**src/rtl/timer_counter.sv**
```systemverilog
// 8-bit up/down timer stage with parallel load, wrap pulses and sticky wrap flags.
// Optional compare-match output is compiled in when macro TMR_CMP_EN is defined.
module timer_counter #(
   parameter int WIDTH = 8
) (
   input  logic             clk,
   input  logic             rst,
   input  logic             clk_ena,
   input  logic             count_en,
   input  logic             count_dir,
   input  logic             load,
   input  logic [WIDTH-1:0] tdr,
   input  logic             ovf_clr,
   input  logic             udf_clr,
`ifdef TMR_CMP_EN
   input  logic [WIDTH-1:0] cmp_val,
   output logic             cmp_match,
`endif
   output logic [WIDTH-1:0] tcnt,
   output logic             ovf_pulse,
   output logic             udf_pulse,
   output logic             ovf_flag,
   output logic             udf_flag
);

   localparam logic [WIDTH-1:0] ALL_ZERO = {WIDTH{1'b0}};
   localparam logic [WIDTH-1:0] ALL_ONE  = {WIDTH{1'b1}};
   localparam logic [WIDTH-1:0] ONE      = {{(WIDTH-1){1'b0}}, 1'b1};

   logic             tick_s;
   logic [WIDTH-1:0] tcnt_nxt_s;
   logic             ovf_nxt_s;
   logic             udf_nxt_s;
   logic             ovf_flag_nxt_s;
   logic             udf_flag_nxt_s;

   logic [WIDTH-1:0] tcnt_r;
   logic             ovf_pulse_r;
   logic             udf_pulse_r;
   logic             ovf_flag_r;
   logic             udf_flag_r;

   assign tick_s = clk_ena & count_en & ~load;

   // Next counter value and wrap detection; load beats tick, and a load never pulses.
   always_comb begin
      tcnt_nxt_s = tcnt_r;
      ovf_nxt_s  = 1'b0;
      udf_nxt_s  = 1'b0;
      if (load) begin
         tcnt_nxt_s = tdr;
      end else if (tick_s) begin
         if (count_dir) begin
            tcnt_nxt_s = tcnt_r - ONE;
            udf_nxt_s  = (tcnt_r == ALL_ZERO);
         end else begin
            tcnt_nxt_s = tcnt_r + ONE;
            ovf_nxt_s  = (tcnt_r == ALL_ONE);
         end
      end else begin
         tcnt_nxt_s = tcnt_r;
      end
   end

   // Sticky flags: a new wrap overrides a coincident clear.
   always_comb begin
      ovf_flag_nxt_s = ovf_nxt_s | (ovf_flag_r & ~ovf_clr);
      udf_flag_nxt_s = udf_nxt_s | (udf_flag_r & ~udf_clr);
   end

   // State and registered outputs.
   always_ff @(posedge clk) begin
      if (rst) begin
         tcnt_r      <= ALL_ZERO;
         ovf_pulse_r <= 1'b0;
         udf_pulse_r <= 1'b0;
         ovf_flag_r  <= 1'b0;
         udf_flag_r  <= 1'b0;
      end else begin
         tcnt_r      <= tcnt_nxt_s;
         ovf_pulse_r <= ovf_nxt_s;
         udf_pulse_r <= udf_nxt_s;
         ovf_flag_r  <= ovf_flag_nxt_s;
         udf_flag_r  <= udf_flag_nxt_s;
      end
   end

   assign tcnt      = tcnt_r;
   assign ovf_pulse = ovf_pulse_r;
   assign udf_pulse = udf_pulse_r;
   assign ovf_flag  = ovf_flag_r;
   assign udf_flag  = udf_flag_r;

`ifdef TMR_CMP_EN
   logic cmp_nxt_s;
   logic cmp_match_r;

   // Only a tick landing on the compare value matches; loads and holds do not.
   always_comb begin
      if (tick_s) begin
         cmp_nxt_s = (tcnt_nxt_s == cmp_val);
      end else begin
         cmp_nxt_s = 1'b0;
      end
   end

   // Compare-match pulse register.
   always_ff @(posedge clk) begin
      if (rst) begin
         cmp_match_r <= 1'b0;
      end else begin
         cmp_match_r <= cmp_nxt_s;
      end
   end

   assign cmp_match = cmp_match_r;
`endif

endmodule
```
**config.mk**
```make
export PLATFORM = ihp-sg13g2
export DESIGN_NAME = timer_counter
export DESIGN_NICKNAME = d
export VERILOG_FILES = /design/src/rtl/timer_counter.sv
export SDC_FILE = /design/constraint.sdc
export NUM_CORES = 1
export LEC_CHECK = 0
export CAP_MARGIN = 20
export CORE_AREA = 24 24 87 90
export CTS_CLUSTER_SIZE = 8
export DETAILED_ROUTE_END_ITERATION = 7
export DIE_AREA = 0 0 111 114
export DONT_BUFFER_PORTS = 1
export HOLD_SLACK_MARGIN = 0.08
export SLEW_MARGIN = 20
export SYNTH_ARGS = -nofsm -noshare
export SYNTH_HDL_FRONTEND = slang
export SYNTH_SLANG_ARGS = --single-unit
```
**constraint.sdc**
```tcl
create_clock -name clk -period 1.04 [get_ports clk]
set_input_delay 0.052 -clock clk [delete_from_list [all_inputs] [get_ports clk]]
set_output_delay 0.052 -clock clk [all_outputs]
set_load 0.01 [all_outputs]
```
==> results of run 1 <==
## flip-flops by register name, summed over array words and instances, names as in the netlist
register and count:
ovf_flag 1, udf_pulse 1, tcnt 8, ovf_pulse 1, udf_flag 1
## critical path, delay by kind of cell (launching register included)
family | cells | cell delay [ns]
and+or+nand+nor | 4 | 0.59
DFF | 1 | 0.26
## cells by family (layout without fill, tap and decap cells)
group                  Yosys count  in the layout  synth area share
AND/OR/NAND/NOR                 63             63             0.434
AO/OA/AOI/OAI                   15             15            0.0985
flip-flops                      12             12             0.389
buffers and inverters            7             39            0.0409
XOR/XNOR                         2              2            0.0192
other                            1             12           0.00481
multiplexers                     1              1            0.0132
## synth_stat cells (4+ instances only)
cell type   n  area share
nand4_1     4       0.029
nand3b_1    4       0.034
dfrbpq_1   12        0.39
and2_1      5       0.030
nand2b_1    5       0.030
and3_1      4       0.034
nand3_1     9       0.054
o21ai_1     6       0.036
nor4_1      5       0.036
nor2_1      7       0.034
nor3_1      5       0.030
a21oi_1     5       0.030
## metrics by stage
stage	power, mW	instance area [um^2]	worst slack [ns]
after global placement	0.796	1620	0.127
after CTS	0.991	1910	0.0505
final	0.987	1970	0.0568
after detailed placement	0.799	1620	0.0814
after global routing	1.03	1970	-0.0205
after floorplan	0.774	1590	0.125
## final timing paths
kind	depth (start not counted)	slack, ns	from	endpoint
hold reg to reg	1	0.35	udf_flag	udf_flag
setup / recovery	4	0.06	tcnt[0]	tcnt[4]
hold / removal	3	0.1	load	tcnt[2]
setup reg to reg	4	0.06	tcnt[0]	tcnt[4]
## area by class of cell
type                            count  area share
Sequential cell                    12       0.300
Tie cell                           12      0.0443
Multi-Input combinational cell     81       0.434
Timing Repair Buffer               33       0.200
Inverter                            3     0.00830
Clock buffer                        3      0.0138
## repair_timing
action | CTS | global route
endpoints found under the hold margin | 12 | 0
setup buffers | 0 | 4
gates resized for setup | 0 | 3
endpoints found under the setup margin | 0 | 5
hold buffers | 16 | 0
## routing by layer
metal / routed length [um] / share of wire / vias up
Metal1: - / - / 452
Metal2: 1910 / 0.52 / 395
Metal3: 1680 / 0.46 / 17
Metal4: 67 / 0.018 / 0
Metal5: 0 / 0 / -
## power by group
part | internal (mW) | switching, mW
Sequential | 0.647 | 0.0208
Clock | 0.0578 | 0.0902
Combinational | 0.0900 | 0.0808
==> summary.md, run 1 <==
| Metric | Value |
|---|---|
| Status | finished clean |
| Distinct cells, synth | 29 |
| Max clock buf depth | 2 |
| Clk sinks | 12 |
| Wire per inst | 25.4 um |
| Final WL | 3660 um |
| Critical path's slowest cell | dfrbpq_1 |
| Register area | 590 um^2 |
| Non-Filler Instances | roughly 140 |
| Final number of setup-violating endpoints | 0 |
| Most frequent cells in the layout | dlygate4sd3_1, buf_1, tiehi |
| Max Slew Vio Count | 0 |
| GR Util All Layers | 0.0403 |
| Hold Path Class | in2reg |
| Multi-input gate area | 853 um^2 |
| CP Cell Sequence | and2_1 -> nand4_1 -> and3_1 -> nor4_1 |
| Gpl congestion | 0.517 |
| Vias in the first global route | 860 |
| Area delta synth->final | 30.3% |
| Via/cell ratio | 6.00 |
| Rows | 16 |
| Detailed placer's ending HPWL | ~2600 um |
| Port bufs | 0 |
| # IOs | 28 |
| TNS Setup | 0 ns |
| Setup crit end kind | flip-flop |
| Cell Area, Synth | around 0.0015 mm^2 |
| CTS tree | done |
| Post-Synthesis Cells | 101 |
| Post-route clock period utilization | 0.945 |
| Final min period | 0.983 ns |
| First-pass DRT Iterations | 6 |
| Yosys warns | 1 |
| Synth Flop Type | dfrbpq_1 |
| Antenna Nets Post-Route | 0 |
| Initial DRC count | 78 |
| CP Max Fanout | 6 |
| Inserted Clock Buffers | 3 |
| GR peak layer | Metal2 |
| Tightest Pin Transition | around 0.17 ns |
| Final core utilization | 0.517 |
| Clock slew seen by the registers of the worst setup and hold paths | 0.07 ns |
| Metal3 Usage GRT | 0.0637 |
| Initial Util | 0.397 |
| CP peak stage delay | 0.26 ns |
| Die Span X | 111 um |
| Crit path launch type | flip-flop |
| GR Util Metal4 | 0 |
| MaxCap Viol Count | 0 |
| CP Class | reg2reg |
| Final hold viol count | 0 |
| Synth Area per Inst | 14.9 um^2 |
| Worst path arrival time | 1.02 ns |
| Die Span Y | 114 um |
| DR DRC count | 0 |
| Min Hold Slack | 0.0980 ns |
| Worst path required time | 1.07 ns |
| Power per standard cell area | 502 mW/mm^2 |
| Max-fanout violation count | 0 |
| Sequential fraction of the synthesis area | 0.389 |
| Filler cell count | approximately 230 |
| CTS root buffer | buf_2 |
| Full die area | 0.0127 mm^2 |
| Ant diodes | 0 |
| Congestion Overflow GR | 0 |
| Final clock skew | 0.00356 ns |
| Share of layout cells above drive strength 1 | 0.0833 |
| Tapcell count | 0 |
| VDD IR max | between 3 and 4 mV |
| Layout Nets | 162 |
| Rel. slew slack | 0.930 |
| Insertion delay to the later sink of the worst-skew pair | 0.17 ns |
| H-tree depth | 1 |
| Fmax | 1.02 GHz |
| GRT Metal2 Usage | 0.103 |
| Core Area | between 0.003 and 0.004 mm^2 |
| First-pass GRT wire length | 5640 um |
| Most common cell after layout, fill and taps aside | dlygate4sd3_1 |
| Post-synthesis register bit count | 12 |
| Vias post-DR | 864 |
| Largest net degree at the start of global routing | 15 |
| Initial antenna violation count | 0 |
| Leak Pwr | 124 nW |
| Total placed cells including tap cells | 118 |
No activity file was read; power rests on OpenSTA's default activity.
==> run 2, diff against run 1 <==
Settings changed: ABC_AREA from default to 1, CORE_AREA 24 24 87 90 to default, CORE_MARGIN from default to 24, CORE_UTILIZATION from default to 40, CTS_CLUSTER_DIAMETER from default to 50, DIE_AREA 0 0 111 114 to default.
==> run 2 against run 1 <==
Compared with the run above:
- hold slack gained 0.0012 ns
- critical path type unchanged
- die area shrank 2.1%
- clock-buffer cell count is the same
- critical endpoint is now tcnt[6]
- largest cell class unchanged
- core utilization shrank 0.95 points
- cell count grew 2.1%
- register-to-register slack lost 0.04 ns
- critical path depth is the same
- fmax shrank 3.8%
- routed wire length shrank 4.6%
==> summary.md, run 2 <==
| Metric | Value |
|---|---|
| Post-synthesis register bit count | 12 |
| Leak Pwr | roughly 120 nW |
| CTS root buffer | buf_2 |
| Max reg flops | 8 |
| Initial Util | 0.422 |
| Filler cell count | around 240 |
| Worst path required time | 1.10 ns |
| MaxCap Viol Count | 0 |
| Vias post-DR | 840 |
| Critical path's slowest cell | dlygate4sd3_1 |
| Power per standard cell area | between 500 and 600 mW/mm^2 |
| Via/cell ratio | 5.71 |
| Distinct cells, synth | 25 |
| CP Class | reg2reg |
| Vias in the first global route | 845 |
| Post-route clock period utilization | 0.983 |
| Yosys warns | 1 |
| CP Max Fanout | 4 |
| Crit path launch type | flip-flop |
| Max clock buf depth | 2 |
| Final clock skew | a little over 0.008 ns |
| Sequential fraction of the synthesis area | 0.367 |
| Post-Synthesis Cells | 107 |
| Post-synth top area cell | dfrbpq_1 |
| Ant diodes | 0 |
| Clk sinks | 12 |
| Worst path arrival time | 1.08 ns |
| Area delta synth->final | 20.4% |
| RSZ-0062 raised after global routing | yes |
| Final WL | between 3000 and 4000 um |
| Core Area | between 0.003 and 0.004 mm^2 |
| Area after DPL | 0.00163 mm^2 |
| VDD IR max | 4.68 mV |
| Finished Cell Area | 0.00193 mm^2 |
| Insertion delay to the later sink of the worst-skew pair | 0.17 ns |
| Clock slew seen by the registers of the worst setup and hold paths | 0.07 ns |
| Share of the synthesized area in the top cell type | 0.367 |
| Final number of setup-violating endpoints | 0 |
| Inserted Clock Buffers | 3 |
| Layout Nets | 165 |
| Congestion Overflow GR | 0 |
| H-tree depth | 1 |
| Status | finished clean |
| CP bufs+invs | 2 |
| First-pass GRT wire length | 5440 um |
| Metal3 Usage GRT | 0.0666 |
| Final min period | 1.02 ns |
| Final hold viol count | 0 |
| Die Span Y | 111 um |
| Synth Area per Inst | 15.0 um^2 |
| Port bufs | 0 |
| GR peak layer | Metal2 |
| First-pass DRT Iterations | 4 |
| Rows | 16 |
| Synth Flop Type | dfrbpq_1 |
| GR Util All Layers | 0.0403 |
| Setup crit end kind | flip-flop |
| Gpl congestion | 0.509 |
| Max Slew Vio Count | 0 |
| Most common cell in the netlist | dfrbpq_1 |
| Wire per inst | 23.8 um |
| Largest net degree at the start of global routing | 15 |
| Total placed cells including tap cells | 127 |
| Ranking of synthesized cells by area | dfrbpq_1, a21oi_1, o21ai_1, buf_16, a22oi_1 |
| Initial antenna violation count | 0 |
| GR Util Metal4 | 0 |
| CP peak stage delay | 0.42 ns |
| CP Launch Point | tcnt[6] |
| Final core utilization | 0.508 |
| Most frequent cells in the layout | buf_1, dlygate4sd3_1, tiehi |
| Tightest Pin Transition | approximately 0.39 ns |
| Hold Path Class | in2reg |
| RR Startpoint | tcnt[6] |
| Detailed placer's ending HPWL | 2700 um |
| CP top delay family | buffers and inverters |
| Die Span X | 111 um |
| Max-fanout violation count | 0 |
| Most common cell after layout, fill and taps aside | buf_1 |
| Non-Filler Instances | ~150 |
| Tapcell count | 0 |
| Full die area | approximately 0.012 mm^2 |
| Hold path startpoint | count_dir |
| Fmax | roughly 0.98 GHz |
| Rel. slew slack | 0.843 |
| Initial DRC count | 35 |
| Antenna Nets Post-Route | 0 |
| Cell Area, Synth | 0.00160 mm^2 |
| # IOs | 28 |
| GRT Metal2 Usage | 0.0983 |
| CP Cell Sequence | buf_1 -> a22oi_1 -> dlygate4sd3_1 -> a21oi_1 |
| CTS tree | done |
| Share of layout cells above drive strength 1 | 0.122 |
| Synth cell count leaders | dfrbpq_1, a21oi_1, o21ai_1, nand2_1 |
| DR DRC count | 0 |
run 2: area by class of cell:
class	instances	area (um^2)	share of cell area
Multi-Input combinational cell	81	822	0.426
Inverter	8	45.4	0.0235
Timing Repair Buffer	31	354	0.183
Sequential cell	12	595	0.308
Clock buffer	3	27.2	0.0141
Tie cell	12	87.1	0.0451
run 2: timing repair:
item                                    4_1_cts  5_1_grt
setup buffers                                 0        2
hold endpoints to repair                     11        0
endpoints found under the setup margin        2        9
gates resized for setup                       5        3
hold buffers                                 14        0
pin swaps                                     2        0
run 2: worst paths after layout:
kind               end  slack (ns)  cells after the start
max reg2reg    tcnt[6]        0.02                      4
min reg2reg   ovf_flag        0.34                      2
max            tcnt[6]        0.02                      4
min          udf_pulse         0.1                      4
run 2: cells by family after synthesis:
| group | after synthesis | share of synthesized area |
|---|---|---|
| flops | 12 | 0.367 |
| xor+xnor | 9 | 0.0815 |
| other cells | 1 | 0.00453 |
| buf+inv | 13 | 0.123 |
| simple gates | 40 | 0.226 |
| compound gates | 32 | 0.198 |
run 2: metrics by stage:
step           setup TNS (ns)  total power, mW  setup WS, ns  hold slack [ns]
2_1_floorplan               0            0.813       0.00362            0.180
3_5_place_dp          -0.0285            0.823       -0.0227            0.110
5_1_grt                -0.323             1.07       -0.0754            0.118
4_1_cts                     0             1.02       0.00477            0.102
3_3_place_gp         -0.00468            0.821      -0.00468            0.111
6_report                    0             1.02        0.0175           0.0992
run 2: power breakdown:
group | switching [mW] | total [mW] | internal, mW
combinational | 0.105 | 0.202 | 0.0968
sequential | 0.0149 | 0.662 | 0.647
clock | 0.0949 | 0.153 | 0.0579
total | 0.215 | 1.02 | 0.801
run 2: worst reg2reg max path, stage delays in order (launching register included):
cell           delay [ns]
dfrbpq_1             0.22
buf_1                0.12
a22oi_1              0.07
dlygate4sd3_1        0.42
a21oi_1              0.07
run 2: metal layers:
| layer | vias to the layer above | wire [um] |
|---|---|---|
| Metal1 | 451 | - |
| Metal2 | 383 | 1850 |
| Metal3 | 6 | 1640 |
| Metal4 | 0 | 14 |
| Metal5 | - | 0 |
==> run 3, diff against run 2 <==
Clock period 1.04 ns to 0.98 ns, I/O delays scaled along.
==> run 3 against run 2 <==
Compared with the run above:
- the run now ends with negative hold slack, negative setup slack unresolved
- sequential share of layout area increased by 1.4 points
- routed wire length is 2.5% higher
- core utilization decreased by 2.2 points
- register-to-register slack got worse by 0.07 ns
- sequential power rose by 5.7%
- first-iteration DRC count is 31% higher
- via count is 0.36% lower
- critical path type unchanged
- critical endpoint is now tcnt[7]
==> summary.md, run 3 (synthesis gave the netlist of run 2 again) <==
| Metric | Value |
|---|---|
| Status | complete, but fails checks |
| Failing checks | negative hold slack, negative setup slack |
| RR Startpoint | tcnt[4] |
| Most frequent cells in the layout | buf_1, tiehi, o21ai_1 |
| Switching portion of total power | 0.216 |
| Die Span X | 111 um |
| Leak Pwr | 129 nW |
| Post-place setup slack | -0.0431 ns |
| Rel. slew slack | 0.920 |
| Layout Nets | about 160 |
| Power Internal | ~0.85 mW |
| RSZ-0062 raised after global routing | yes |
| Share of layout cells above drive strength 1 | 0.174 |
| Clk sinks | 12 |
| Area delta synth->final | 15.2% |
| Core Area | 0.00380 mm^2 |
| Max reg flops | 8 |
| FF-to-FF End | tcnt[7] |
| H-tree depth | 1 |
| Vias post-DR | 837 |
| Setup crit end kind | flip-flop |
| Insertion delay to the later sink of the worst-skew pair | 0.18 ns |
| Tightest Pin Transition | 0.200 ns |
| Crit path launch type | flip-flop |
| First-pass DRT Iterations | 4 |
| Congestion Overflow GR | 0 |
| Max Slew Vio Count | 0 |
| Worst path arrival time | 1.11 ns |
| Final WL | 3580 um |
| Worst path required time | 1.05 ns |
| Gpl congestion | 0.516 |
| Antenna Nets Post-Route | 0 |
| Power per standard cell area | between 500 and 600 mW/mm^2 |
| CTS root buffer | buf_2 |
| Multi-input gate area | between 800 and 900 um^2 |
| Hold Path Class | in2reg |
| Hold EP | tcnt[3] |
| VDD IR max | 6.21 mV |
| Fmax | ~0.97 GHz |
| # IOs | 28 |
| Inserted Clock Buffers | 3 |
| Initial antenna violation count | 0 |
| Vias in the first global route | 883 |
| Ant diodes | 0 |
| Initial Util | 0.422 |
| Hold depth | 1 |
| Port bufs | 0 |
| Clock power share | 0.166 |
| Tapcell count | 0 |
| Final WS setup | -0.0559 ns |
| Die Span Y | 111 um |
| CP Max Fanout | 3 |
| Final number of setup-violating endpoints | 6 |
| Max clock buf depth | 2 |
| Via/cell ratio | 5.81 |
| Wire per inst | 24.9 um |
| Final clock skew | 0.0238 ns |
| Filler cell count | 235 |
| GR Util All Layers | 0.0404 |
| Register area | 595 um^2 |
| MaxCap Viol Count | 0 |
| DR DRC count | 0 |
| CTS Hold Bufs | 3 |
| Sequential power share | 0.646 |
| Min Hold Slack | -0.0978 ns |
| Detailed placer's ending HPWL | 2780 um |
| Part of the power in combinational logic | 0.188 |
| Hold path startpoint | rst |
| Largest net degree at the start of global routing | 15 |
| Final min period | a little over 1 ns |
| Clock slew seen by the registers of the worst setup and hold paths | 0.09 ns |
| First-pass GRT wire length | 5580 um |
| Initial DRC count | 46 |
| Post-route clock period utilization | 1.06 |
| Final hold viol count | 9 |
| Max-fanout violation count | 0 |
| CP Class | reg2reg |
| Reg-to-reg slack, setup | -0.06 ns |
| Most common cell after layout, fill and taps aside | buf_1 |
| Psw | 0.234 mW |
| Rows | 16 |
| R2R depth | 9 |
| CTS tree | done |
| Full die area | between 0.01 and 0.015 mm^2 |
[run 3: cell count changes in the layout (fill, tap and decap cells not counted), sizes merged]
cell	previous run	this run
buf	20	28
dlygate4sd3	14	3
[run 3: worst max path at each step]
stage             from      end  slack, ns  cells after the start
6_report       tcnt[4]  tcnt[7]      -0.06                      9
5_1_grt        tcnt[3]  tcnt[7]      -0.13                      9
4_1_cts        tcnt[1]  tcnt[4]      -0.03                      8
3_5_place_dp   tcnt[1]  tcnt[4]      -0.04                      8
3_3_place_gp   tcnt[1]  tcnt[4]      -0.03                      8
2_1_floorplan  tcnt[1]  tcnt[4]      -0.02                      9
[run 3: per-layer routing]
layer   wire length (um)  vias up  global-route usage
Metal1                 -      439                   -
Metal2              1980      381              0.0983
Metal3              1560       17              0.0669
Metal4                48        0                   0
Metal5                 0        -                   0
[run 3: stage by stage]
| step | util | instances | total power, mW | TNS (ns) | area (um^2) |
|---|---|---|---|---|---|
| after floorplan | - | 118 | 0.866 | -0.0249 | 1690 |
| after global placement | 0.445 | 133 | 0.885 | -0.0352 | 1690 |
| after detailed placement | 0.445 | 133 | 0.889 | -0.112 | 1690 |
| after CTS | 0.477 | 144 | 1.08 | -0.0912 | 1810 |
| after global routing | 0.486 | 144 | 1.13 | -0.960 | 1850 |
| final | 0.486 | 144 | 1.08 | -0.160 | 1850 |
[run 3: area by class of cell]
| class | instances | share of cell area |
|---|---|---|
| sequential | 12 | 0.322 |
| multi-input combinational | 81 | 0.450 |
| tie | 12 | 0.0472 |
| clock buffer | 4 | 0.0187 |
| timing repair buffer | 27 | 0.138 |
| inverter | 8 | 0.0246 |
[run 3: power groups by stage]
stage	combinational [mW]	clock [mW]	sequential, mW
after floorplan	0.147	0	0.719
after global placement	0.172	0	0.713
after detailed placement	0.176	0	0.714
after CTS	0.192	0.185	0.699
after global routing	0.226	0.209	0.699
final	0.204	0.180	0.700
[run 3: what timing repair did]
action | CTS | global route
gates resized for setup | 3 | 7
setup buffers | 4 | 0
hold endpoints to repair | 11 | 9
pin swaps | 3 | 3
endpoints found under the setup margin | 5 | 9
[run 3: critical path: stages (launching register included)]
cell,delay (ns)
dfrbpq_2,0.22
xor2_1,0.14
nand2_2,0.10
nor3_2,0.11
nand2_1,0.09
nand2_2,0.04
nand2_1,0.05
nand2_1,0.04
nand3_1,0.07
a21oi_1,0.07
